`src/rtl/spi_frame_master_pkg.sv`:
```
// Shared types and constants for the SPI frame master.
package spi_frame_master_pkg;

    typedef enum logic [2:0] {
        IDLE,
        SETUP,
        SHIFT,
        HOLD,
        GAP
    } state_t;

    // SCLK idle level
    localparam bit CPOL_IDLE_LOW     = 1'b0;
    localparam bit CPOL_IDLE_HIGH    = 1'b1;
    // Which SCLK edge captures MISO
    localparam bit CPHA_SAMPLE_LEAD  = 1'b0;
    localparam bit CPHA_SAMPLE_TRAIL = 1'b1;

    function automatic int max3(input int a, input int b, input int c);
        int m;
        m = (a > b) ? a : b;
        return (m > c) ? m : c;
    endfunction

endpackage

```
`src/rtl/spi_frame_master_if.sv`:
```
// Host-side handshake and frame data of the SPI frame master.
interface spi_frame_master_if #(
    parameter int FRAME_BITS = 40
);
    logic                  start;
    logic                  continuous;
    logic [FRAME_BITS-1:0] tx_data;
    logic                  busy;
    logic                  dout_valid;
    logic [FRAME_BITS-1:0] DOUT;

    modport master (
        input  start,
        input  continuous,
        input  tx_data,
        output busy,
        output dout_valid,
        output DOUT
    );

    modport slave (
        output start,
        output continuous,
        output tx_data,
        input  busy,
        input  dout_valid,
        input  DOUT
    );
endinterface

```
`src/rtl/spi_frame_master_sclk_gen.sv`:
```
// SCLK divider: registered SCLK plus leading/trailing edge strobes that
// coincide with the clk edge on which SCLK changes.
module spi_sclk_gen
    import spi_frame_master_pkg::*;
#(
    parameter int CLK_DIV = 50,
    parameter bit CPOL    = CPOL_IDLE_LOW
) (
    input  logic clk,
    input  logic rst,
    input  logic en,
    output logic sclk,
    output logic lead,
    output logic trail
);
    localparam int DW = (CLK_DIV > 2) ? $clog2(CLK_DIV) : 1;
    localparam logic [DW-1:0] DIV_LAST = DW'(CLK_DIV - 1);

    logic [DW-1:0] div_cnt;
    logic          tick;

    assign tick  = en && (div_cnt == DIV_LAST);
    assign lead  = tick && (sclk == CPOL);
    assign trail = tick && (sclk != CPOL);

    // Half-period counter and SCLK register; parked at idle level when disabled
    always_ff @(posedge clk) begin
        if (rst || !en) begin
            div_cnt <= '0;
            sclk    <= CPOL;
        end else if (tick) begin
            div_cnt <= '0;
            sclk    <= ~sclk;
        end else begin
            div_cnt <= div_cnt + 1'b1;
        end
    end

endmodule

```
`src/rtl/spi_frame_master.sv`:
```
// Parametrised full-duplex SPI master: frame FSM, shift registers, bit
// counter and the DOUT/valid register around a divided SCLK generator.
module spi_frame_master
    import spi_frame_master_pkg::*;
#(
    parameter int FRAME_BITS = 40,
    parameter int CLK_DIV    = 50,
    parameter int SS_SETUP   = 10,
    parameter int GAP_CYCLES = 20,
    parameter bit CPOL       = CPOL_IDLE_LOW,
    parameter bit CPHA       = CPHA_SAMPLE_LEAD
) (
    input  logic                clk,
    input  logic                rst,
    spi_frame_master_if.master  bus,
    input  logic                MISO,
    output logic                MOSI,
    output logic                SCLK,
    output logic                SS
);
    if (CLK_DIV < 2)    begin : g_bad_div   $error("CLK_DIV must be >= 2");    end
    if (FRAME_BITS < 1) begin : g_bad_bits  $error("FRAME_BITS must be >= 1"); end
    if (SS_SETUP < 1)   begin : g_bad_setup $error("SS_SETUP must be >= 1");   end
    if (GAP_CYCLES < 1) begin : g_bad_gap   $error("GAP_CYCLES must be >= 1"); end

    localparam int BW       = $clog2(FRAME_BITS + 1);
    localparam int WAIT_MAX = max3(SS_SETUP, CLK_DIV, GAP_CYCLES);
    localparam int WW       = (WAIT_MAX > 2) ? $clog2(WAIT_MAX) : 1;

    localparam logic [WW-1:0] SETUP_LAST = WW'(SS_SETUP - 1);
    localparam logic [WW-1:0] HOLD_LAST  = WW'(CLK_DIV - 1);
    localparam logic [WW-1:0] GAP_LAST   = WW'(GAP_CYCLES - 1);
    localparam logic [BW-1:0] BITS_FULL  = BW'(FRAME_BITS);

    state_t                state;
    logic [FRAME_BITS-1:0] tx_sr;
    logic [FRAME_BITS-1:0] rx_sr;
    logic [FRAME_BITS-1:0] dout_r;
    logic [BW-1:0]         bit_cnt;
    logic [BW-1:0]         bit_cnt_next;
    logic [WW-1:0]         wait_cnt;
    logic                  busy_r;
    logic                  valid_r;
    logic                  lead;
    logic                  trail;
    logic                  sample;
    logic                  shift_out;
    logic                  frame_done;
    logic                  launch;

    spi_sclk_gen #(
        .CLK_DIV (CLK_DIV),
        .CPOL    (CPOL)
    ) u_sclk_gen (
        .clk   (clk),
        .rst   (rst),
        .en    (state == SHIFT),
        .sclk  (SCLK),
        .lead  (lead),
        .trail (trail)
    );

    assign bus.busy       = busy_r;
    assign bus.dout_valid = valid_r;
    assign bus.DOUT       = dout_r;

    // Edge roles per phase, frame completion and new-frame launch decode
    always_comb begin
        sample       = (CPHA == CPHA_SAMPLE_TRAIL) ? trail : lead;
        shift_out    = (CPHA == CPHA_SAMPLE_TRAIL) ? lead  : trail;
        bit_cnt_next = sample ? bit_cnt + 1'b1 : bit_cnt;
        // The last toggle is always a trailing edge; by then every bit has been sampled.
        frame_done   = trail && (bit_cnt_next == BITS_FULL);
        launch       = ((state == IDLE) && (bus.start || bus.continuous)) ||
                       ((state == GAP) && (wait_cnt == GAP_LAST) && bus.continuous);
    end

    // Frame FSM with registered SS/MOSI/busy/DOUT/valid
    always_ff @(posedge clk) begin
        if (rst) begin
            state    <= IDLE;
            SS       <= 1'b1;
            MOSI     <= 1'b0;
            dout_r   <= '0;
            valid_r  <= 1'b0;
            busy_r   <= 1'b0;
            tx_sr    <= '0;
            rx_sr    <= '0;
            bit_cnt  <= '0;
            wait_cnt <= '0;
        end else begin
            valid_r <= 1'b0;
            if (launch) begin
                // With CPHA=0 the MSB is already on MOSI, so tx_sr holds the bits after it.
                tx_sr    <= (CPHA == CPHA_SAMPLE_TRAIL) ? bus.tx_data : (bus.tx_data << 1);
                MOSI     <= bus.tx_data[FRAME_BITS-1];
                rx_sr    <= '0;
                bit_cnt  <= '0;
                wait_cnt <= '0;
                SS       <= 1'b0;
                busy_r   <= 1'b1;
                state    <= SETUP;
            end else begin
                case (state)
                    IDLE: begin
                        busy_r <= 1'b0;
                    end
                    SETUP: begin
                        if (wait_cnt == SETUP_LAST) begin
                            wait_cnt <= '0;
                            state    <= SHIFT;
                        end else begin
                            wait_cnt <= wait_cnt + 1'b1;
                        end
                    end
                    SHIFT: begin
                        if (sample) begin
                            rx_sr   <= (rx_sr << 1) | FRAME_BITS'(MISO);
                            bit_cnt <= bit_cnt_next;
                        end
                        if (shift_out) begin
                            MOSI  <= tx_sr[FRAME_BITS-1];
                            tx_sr <= tx_sr << 1;
                        end
                        if (frame_done) begin
                            wait_cnt <= '0;
                            state    <= HOLD;
                        end
                    end
                    HOLD: begin
                        if (wait_cnt == HOLD_LAST) begin
                            SS       <= 1'b1;
                            dout_r   <= rx_sr;
                            valid_r  <= 1'b1;
                            wait_cnt <= '0;
                            state    <= GAP;
                        end else begin
                            wait_cnt <= wait_cnt + 1'b1;
                        end
                    end
                    GAP: begin
                        if (wait_cnt == GAP_LAST) begin
                            wait_cnt <= '0;
                            busy_r   <= 1'b0;
                            state    <= IDLE;
                        end else begin
                            wait_cnt <= wait_cnt + 1'b1;
                        end
                    end
                    default: begin
                        state <= IDLE;
                    end
                endcase
            end
        end
    end

endmodule

```
`src/flat_wrapper.sv`:
```
// flat-port wrapper written by rule: the top's interface ports become plain ports
module spi_frame_master_flat import spi_frame_master_pkg::*;
#(
    parameter int FRAME_BITS = 40,
    parameter int CLK_DIV    = 50,
    parameter int SS_SETUP   = 10,
    parameter int GAP_CYCLES = 20,
    parameter bit CPOL       = CPOL_IDLE_LOW,
    parameter bit CPHA       = CPHA_SAMPLE_LEAD
)
  (clk, rst, MISO, MOSI, SCLK, SS, bus_start, bus_continuous, bus_tx_data, bus_busy, bus_dout_valid, bus_DOUT);
  spi_frame_master_if #(.FRAME_BITS(FRAME_BITS)) bus_i ();
  input  logic clk;
  input  logic rst;
  input  logic MISO;
  output logic MOSI;
  output logic SCLK;
  output logic SS;
  input wire logic [$bits(bus_i.start)-1:0] bus_start;
  input wire logic [$bits(bus_i.continuous)-1:0] bus_continuous;
  input wire logic [$bits(bus_i.tx_data)-1:0] bus_tx_data;
  output wire logic [$bits(bus_i.busy)-1:0] bus_busy;
  output wire logic [$bits(bus_i.dout_valid)-1:0] bus_dout_valid;
  output wire logic [$bits(bus_i.DOUT)-1:0] bus_DOUT;
  assign bus_i.start = bus_start;
  assign bus_i.continuous = bus_continuous;
  assign bus_i.tx_data = bus_tx_data;
  assign bus_busy = bus_i.busy;
  assign bus_dout_valid = bus_i.dout_valid;
  assign bus_DOUT = bus_i.DOUT;
  spi_frame_master #(.FRAME_BITS(FRAME_BITS), .CLK_DIV(CLK_DIV), .SS_SETUP(SS_SETUP), .GAP_CYCLES(GAP_CYCLES), .CPOL(CPOL), .CPHA(CPHA)) u_core (.clk(clk), .rst(rst), .bus(bus_i), .MISO(MISO), .MOSI(MOSI), .SCLK(SCLK), .SS(SS));
endmodule
```
`config.mk`:
```
export PLATFORM = asap7
export DESIGN_NAME = spi_frame_master_flat
export DESIGN_NICKNAME = d
export VERILOG_FILES = /design/src/rtl/spi_frame_master_pkg.sv /design/src/rtl/spi_frame_master_if.sv /design/src/rtl/spi_frame_master_sclk_gen.sv /design/src/rtl/spi_frame_master.sv /design/src/flat_wrapper.sv
export SDC_FILE = /design/constraint.sdc
export NUM_CORES = 1
export LEC_CHECK = 0
export BUFFER_PORTS_ARGS = -buffer_cell BUFx4_ASAP7_75t_R
export CAP_MARGIN = 40
export CORE_MARGIN = 1.5
export CORE_UTILIZATION = 53
export CORNER = WC
export DETAILED_ROUTE_END_ITERATION = 7
export PLACE_DENSITY = 0.78
export SLEW_MARGIN = 15
export SYNTH_ARGS = -nofsm -noshare
export SYNTH_HDL_FRONTEND = slang
export SYNTH_HIERARCHICAL = 1
export SYNTH_MINIMUM_KEEP_SIZE = 0
export SYNTH_SLANG_ARGS = --single-unit
```
`constraint.sdc`:
```
# times in ps, capacitances in fF
create_clock -name clk -period 565 [get_ports clk]
set_input_delay 169.5 -clock clk [delete_from_list [all_inputs] [get_ports clk]]
set_output_delay 169.5 -clock clk [all_outputs]
set_load 5 [all_outputs]
```
Word level (Yosys, flattened, before mapping). Index checks and enable logic that the tools add are counted.

$add $sub $neg: 3. Eq/ne operators: 18. Mux-type cells: 25. Bitwise logic cells: 5. Reductions and logical operators: 29.

Operators by type and width (count): $mux 40 (3); $or 40x1->40 (1); $mux 6 (5); $pmux 6 s4 (1); $add 6x1->6 const B (3); $eq 6x6->1 const B (3); $pmux 3 s5 (1); $mux 3 (4); $mux 1 (10); $reduce_and 2->1 (5); $reduce_and 5->1 (2); $ne 3x1->1 const B (3); $ne 2x1->1 const B (4); $reduce_bool 2->1 (4); $logic_and 1x1->1 (7); $eq 3x2->1 const B (2); $eq 6x4->1 const B (1); $eq 6x5->1 const B (1); $not 1->1 (4); $reduce_bool 4->1 (1); $reduce_or 2->1 (2); $eq 3x1->1 const B (1); $eq 3x3->1 const B (1); $logic_not 3->1 (1); other kinds (8) (10).

Register bits: 145. Bits of input ports: 45. Output and inout bits: 45. Word-level logic and storage cells: 93.

Logic depth before layout (Yosys ltp). Gate-level depths: netlist of run 1.

Word-level depth: 9. Gate-level depth with buffers: 11. Gate-level depth less buffers: 10.

Hierarchy. The synthesis of run 1 kept the hierarchy.

By module, submodules not included: spi_frame_master (instances 1, cells each 759, area each 97.642 um^2, sequential area each 40.241 um^2); spi_sclk_gen (instances 1, cells each 34, area each 4.622 um^2, sequential area each 2.041 um^2).

Least setup slack after synthesis of run 1. No wires, ideal clock.

Kind: register to register. Start: register u_core.state[1]. End: register u_core.wait_cnt[4]. Library setup time: 29.9 ps. Arrival time: 609.6 ps. Data required time: 535.1 ps. Path slack: -74.5 ps. Stages on the path, launching flop included: 12. Path buffers: 1. Period minus slack after synthesis: 639.5 ps. Cells stage by stage: DFFHQNx1 INVx1 AND3x1 BUFx3 AND4x2 AND2x4 INVx1 OR5x1 AO21x1 AO21x1 OA211x2 OAI22x1.

Longest elaborated chain between the ends: 8. Elaborated cells on any way between the ends: 20. Classes of those cells: 6 x eq/ne; 2 x mux; 12 x reduce/logical.

RTL lines: start, declared (line spi_frame_master.sv:35) `state_t state;`; start signal, assigned (line spi_frame_master.sv:81) `state <= IDLE;`; start signal, assigned (line spi_frame_master.sv:102) `state <= SETUP;`; start signal, assigned (line spi_frame_master.sv:111) `state <= SHIFT;`; $eq 3x2->1 (line spi_frame_master.sv:57) `.en (state == SHIFT),`; $logic_and 1x1->1 (line spi_frame_master_sclk_gen.sv:22) `assign tick = en && (div_cnt == DIV_LAST);`; $logic_and 1x1->1 (line spi_frame_master_sclk_gen.sv:23) `assign lead = tick && (sclk == CPOL);`; named net u_core.lead (line spi_frame_master.sv:44) `logic lead;`; $mux 6 (line spi_frame_master.sv:71) `bit_cnt_next = sample ? bit_cnt + 1'b1 : bit_cnt;`; $eq 6x6->1 (line spi_frame_master.sv:73) `frame_done = trail && (bit_cnt_next == BITS_FULL);`; $logic_and 1x1->1 (line spi_frame_master.sv:73); $ne 2x1->1 (no line); $reduce_and 2->1 (no line); end signal, assigned (line spi_frame_master.sv:113) `wait_cnt <= wait_cnt + 1'b1;`; end signal, assigned (line spi_frame_master.sv:138) `wait_cnt <= wait_cnt + 1'b1;`; end signal, assigned (line spi_frame_master.sv:147) `wait_cnt <= wait_cnt + 1'b1;`; end, declared (line spi_frame_master.sv:41) `logic [WW-1:0] wait_cnt;`.

The timed path passes the listed nets, and every way through them passes these cells. A chain may end at the register's enable or synchronous reset.

Final worst setup path of run 1. Same ends and word-level chain as after synthesis.

==> results.yml, run 1 <==
die:
  dieArea_um2: 285
  core_area_um2: 191
  boundaryPins: 90
  num_rows: 51
  fp.dieW_um: 16.9
  start_util_pct: 53.5
  chipHeight_um: 16.9
yosys:
  synth.largest_area_cell: "DFFHQNx1"
  synthTopCellsByArea: "DFFHQNx1, OA211x2, BUFx2, NAND2x1, AOI211x1"
  synthFlopType: "DFFHQNx1"
  yosysSeqAreaShare_pct: 41.3
  yosys-top-cells-count: "DFFHQNx1, BUFx2, OA211x2"
  synth_nets: 838
  synth_warnings: 34
  avgSynthCellArea_um2: 0.129
  synthCells: 793
  async_flop_share_pct: 0
  synth_seq_cells: 145
  yosysUniqueCellTypes: 33
  synth_top_area_share_pct: 41.3
  synth_area_um2: 102
  yosysMostFrequentCell: "DFFHQNx1"
timing:
  finalCriticalPeriod_ps: 552
  whs_ps: 83.9
  rsz0062_at_grt: "false"
  worstMarginPinSlew_ps: 238
  slew-limit-headroom_pct: 25.7
  period_share_pct: 97.7
  report.final.setup_viol: 0
  clock_skew_ps: 10.7
  hold_violations: 0
  max_freq_mhz: 1810
  drv_slew: 0
place:
  gp_congestion: 0.561
  placed_cells: 878
  io_buffers: 89
  dp_hpwl_mm: 1.22
  placed_cell_area_um2: 107
final_layout:
  nets: 841
  drive_gt1_share_pct: 39.5
  area_growth_pct: 9.91
  fillCellCount: 915
  stdcell_count: 908
  final_area_um2: 112
  insertedDiodeCount: 0
worst_setup_path:
  critical_path.cell_chain: "INVx2 > AND3x1 > AND4x2 > AND2x4 > INVx2 > OR5x1 > AO21x1 > AO21x2 > OA211x2 > OAI22x1"
  cp_slowest_cell: "DFFHQNx1"
  critPathArrivalTime_ps: 647
  crit_fanout: 7
  crit_path_frequent_cell: "INVx2"
  start_kind: "register"
  worstSetupPathType: "reg -> reg"
  critPathMaxStageDelay_ps: 87
  r2r_slack_ps: 13
  required_ps: 660
  cp-end-kind: "register"
drt:
  via_per_inst: 7.12
  antenna_left: 0
  drt_iter0_markers: 258
  post_drt_wl_per_cell_um: 1.94
  totalWireLength_mm: 1.76
  dr.pass1.iters: 4
  drcViolationCount: 0
  vias: 6468
global_routing:
  grt_max_degree: 47
  track_usage_pct: 7.64
  grt_pass1_wl_mm: 2.89
  grt_overflow: 0
  grt_pass1_vias: 6185
clock_network:
  clock_latency_ps: 125
  clk_pin_slew_ps: 22
  cts_tree: "done"
  root_buffer: "BUFx4"
  cts.path.max_buffers: 2
  cts_sinks: 145
  cts_buffers: 17
  htreeDepth: 4
outcome:
  status: "completed"
pwr:
  powerDensity_nw_per_um2: 5150
  p_leak_nw: 1510
  max-vdd-ir-drop_mv: 1.82
worst_hold_path:
  hold_class: "reg -> reg"
run:
  max_cap_viol_count: 0
per-layer routing:
layer  wire (um)  vias up  GRT usage, %
M5            62        0          2.39
M4           126       55          2.48
M2           736     3460          17.8
M3           835      327          14.7
M1             -     2626             -
M6             0        0             0
M7             0        -             0
state kept, by name, summed over array words and instances, names as in the netlist:
name / count
u_core/bus.DOUT: 40
u_core/rx_sr: 40
u_core/tx_sr: 39
u_core/bit_cnt: 6
u_core/u_sclk_gen/div_cnt: 6
u_core/wait_cnt: 6
u_core/state: 3
u_core/MOSI: 1
u_core/SS: 1
u_core/bus.busy: 1
u_core/bus.dout_valid: 1
u_core/u_sclk_gen/sclk: 1
layout by cell type (no fill, tap or decap), types with 13 or more instances in the layout:
| cell | netlist | routed |
|---|---|---|
| DFFHQNx1 | 145 | 145 |
| OA211x2 | 125 | 125 |
| INVx1 | 104 | 101 |
| BUFx4 | 0 | 90 |
| NAND2x1 | 86 | 86 |
| AO21x1 | 52 | 51 |
| AOI211x1 | 41 | 41 |
| BUFx2 | 129 | 20 |
| BUFx10 | 0 | 17 |
| AND3x1 | 14 | 14 |
| AND2x2 | 13 | 13 |
| OR3x1 | 13 | 13 |
cell families (layout without fill, tap and decap cells):
logic type | after synthesis | in the layout | share of synthesized area, %
compound gates | 236 | 236 | 27.9
xor+xnor | 8 | 8 | 1.25
buf+inv | 242 | 255 | 14.9
flops | 145 | 145 | 41.3
simple gates | 162 | 162 | 14.6
power breakdown:
group | switching [mW] | internal (mW)
clock network | 0.0918 | 0.157
registers | 0.00596 | 0.255
logic | 0.0343 | 0.0329
repair_timing:
action | CTS | global route
resized for setup | 0 | 0
setup buffers | 0 | 1
hold buffers | 0 | 0
setup endpoints to repair | 0 | 2
critical path: cells and delay by family, from the launching register on:
family	cells	cell delay (ps)
AO/OA/AOI/OAI	4	175
buffers and inverters	2	32
flip-flops	1	87
AND/OR/NAND/NOR	4	229
per-stage QoR:
stage	utilization [%]	worst slack [ps]	TNS (ps)	total power [mW]
final	58.8	12.9	0	0.578
after global routing	58.8	4.78	0	0.592
after CTS	58.8	13.1	0	0.581
after detailed placement	55.8	-5.56	-92.6	0.337
after global placement	55.8	2.04	0	0.336
after floorplan	-	-33.2	-125	0.326
area by class of cell:
class,count,area (um^2),share of cell area [%]
Clock buffer,25,5.31,4.72
Clock inverter,4,0.379,0.337
Inverter,104,4.59,4.09
Multi-Input combinational cell,406,44.8,39.8
Sequential cell,145,42.3,37.6
Tap cell,102,2.97,2.65
Timing Repair Buffer,122,12.1,10.8
final timing paths:
path,start,end,depth (start not counted)
setup / recovery,u_core/state[1],u_core/wait_cnt[4],10
hold / removal,u_core/tx_sr[4],u_core/tx_sr[4],1
setup reg to reg,u_core/state[1],u_core/wait_cnt[4],10
hold reg to reg,u_core/tx_sr[4],u_core/tx_sr[4],1
No activity file was read; power rests on OpenSTA's default activity.
==> run 2: changes to the inputs <==
- SYNTH_HIERARCHICAL: 1 -> not set
- SYNTH_MINIMUM_KEEP_SIZE: 0 -> not set
==> results.yml, run 2 <==
outcome:
  status: "completed"
yosys:
  synth_comb_area_leader: "compound AO/OA/AOI/OAI gates"
  async_flop_share_pct: 0
  avgSynthCellArea_um2: 0.123
  synthFlopType: "DFFHQNx1"
  synth_nets: 884
  synth_area_um2: 103
  synth_fa_ha_area_share_pct: 0
  synth.largest_area_cell: "DFFHQNx1"
  synth_compound_area_share_pct: 22.5
  yosys.area_share.simple_pct: 18.7
  yosys-top-cells-count: "DFFHQNx1, OA211x2, INVx1"
  yosysSeqAreaShare_pct: 40.9
  yosysUniqueCellTypes: 32
  synth_warnings: 1
  synthCells: 839
  yosysMostFrequentCell: "DFFHQNx1"
  synth_seq_cells: 145
  synth_xor_xnor_area_share_pct: 1.11
  synthTopCellsByArea: "DFFHQNx1, OA211x2, NAND2x1, BUFx2, INVx1"
  synth_top_area_share_pct: 40.9
place:
  placed_cells: 913
  io_buffers: 89
  preCtsSetupSlack_ps: 54.6
  dp_hpwl_mm: 1.19
  placed_cell_area_um2: 106
  gp_congestion: 0.540
die:
  chipHeight_um: 17.0
  boundaryPins: 90
  start_util_pct: 53.9
  fp.dieW_um: 17.0
  dieArea_um2: 288
  core_area_um2: 192
  num_rows: 51
worst_setup_path:
  crit_fanout: 28
  cp-end-kind: "register"
  critPathArrivalTime_ps: 630
  start_kind: "register"
  required_ps: 681
  worstSetupPathType: "reg -> reg"
global_routing:
  grt_max_degree: 54
  grt_pass1_wl_mm: 2.84
  grt_pass1_vias: 5850
  track_usage_pct: 7.52
  grt_overflow: 0
clock_network:
  cts_buffers: 17
  htreeDepth: 4
  cts_hold_buf: 0
  clock_latency_ps: 126
  cts.path.max_buffers: 2
  cts_sinks: 145
  cts_setup_buffers: 0
  clk_pin_slew_ps: 24
  cts_resized: 0
  root_buffer: "BUFx4"
  cts_tree: "done"
final_layout:
  stdcell_count: 945
  fillCellCount: 941
  nets: 875
  final_area_um2: 113
  final_common_cell: "DFFHQNx1"
  insertedDiodeCount: 0
  drive_gt1_share_pct: 44.8
  multi_input_area_um2: 43.7
  area_growth_pct: 8.98
  regArea_um2: 42.3
  final_cell_mix: "DFFHQNx1, OA211x2, INVx1"
timing:
  worstMarginPinSlew_ps: 169
  rsz0062_at_grt: "false"
  report.final.setup_viol: 0
  period_share_pct: 91.0
  finalCriticalPeriod_ps: 514
  max_freq_mhz: 1950
  whs_ps: 77.6
  clock_skew_ps: 9.32
  slew-limit-headroom_pct: 47.2
  hold_violations: 0
  setup_slack_ps: 51.1
  drv_slew: 0
  fin_tns_setup_ps: 0
drt:
  vias: 6489
  via_per_inst: 6.87
  drt_iter0_markers: 220
  antenna_left: 0
  dr.pass1.iters: 4
  drcViolationCount: 0
  wl_m2_um: 756
  m4WireLength_um: 169
  wl_m3_um: 803
  totalWireLength_mm: 1.77
  post_drt_wl_per_cell_um: 1.87
worst_hold_path:
  hold_class: "in -> reg"
pwr:
  p_leak_nw: 1630
  powerDensity_nw_per_um2: 4820
  max-vdd-ir-drop_mv: 1.73
run:
  max_cap_viol_count: 0
-- run 2: cell types whose count changed after synthesis, moves of 4 or more --
cell	before	now
AND2x2	13	52
AO21x1	52	30
AOI211x1	41	1
BUFx2	129	100
BUFx3	2	26
INVx1	104	119
NAND2x1	86	109
NOR2x1	8	4
OA211x2	125	121
OA21x2	3	43
-- run 2: power by group --
part / switching, mW / internal (mW) / total [mW]
registers: 0.00402 / 0.246 / 0.251
clock network: 0.108 / 0.144 / 0.252
logic: 0.0168 / 0.0222 / 0.0402
total: 0.129 / 0.412 / 0.543
-- run 2: area by class of cell --
cell class,instances,area share (%)
clock buffer,21,4.01
sequential,145,37.5
multi-input combinational,433,38.8
clock inverter,11,2.20
tap,102,2.64
inverter,120,4.70
timing repair buffer,113,10.1
-- run 2: kinds of logic after synthesis --
family / count (synthesis)
flops: 145
simple gates: 215
buf+inv: 261
compound gates: 211
xor+xnor: 7
-- run 2: final timing paths --
check | from | end | slack (ps) | cells past startpoint
setup / recovery | u_core.u_sclk_gen.div_cnt[4] | u_core.tx_sr[16] | 51 | 7
hold / removal | rst | u_core.bus.busy | 78 | 2
setup reg to reg | u_core.u_sclk_gen.div_cnt[4] | u_core.tx_sr[16] | 51 | 7
hold reg to reg | u_core.tx_sr[22] | u_core.tx_sr[23] | 99 | 3
-- run 2: worst max-delay path, cell delays in order (launching register included) --
cell,delay [ps]
DFFHQNx1,99
NOR2x1,23
AND5x1,75
AND3x1,111
BUFx6f,76
NAND2x1,20
OA211x2,57
OA21x2,37
-- run 2: routing by layer --
layer  GRT usage [%]  part of all wire, %  vias to the layer above
M5              1.84                  2.1                        0
M4              2.58                  9.6                       48
M3              13.7                   45                      360
M1                 -                    -                     2652
M2              18.8                   43                     3429
M6                 0                    0                        0
M7                 0                    0                        -
-- run 2: stage by stage --
stage / utilization (%) / power [mW]
4_1_cts: 58.7 / 0.544
3_5_place_dp: 55.1 / 0.299
6_report: 58.7 / 0.543
3_3_place_gp: 55.1 / 0.299
2_1_floorplan: - / 0.290
5_1_grt: 58.7 / 0.555
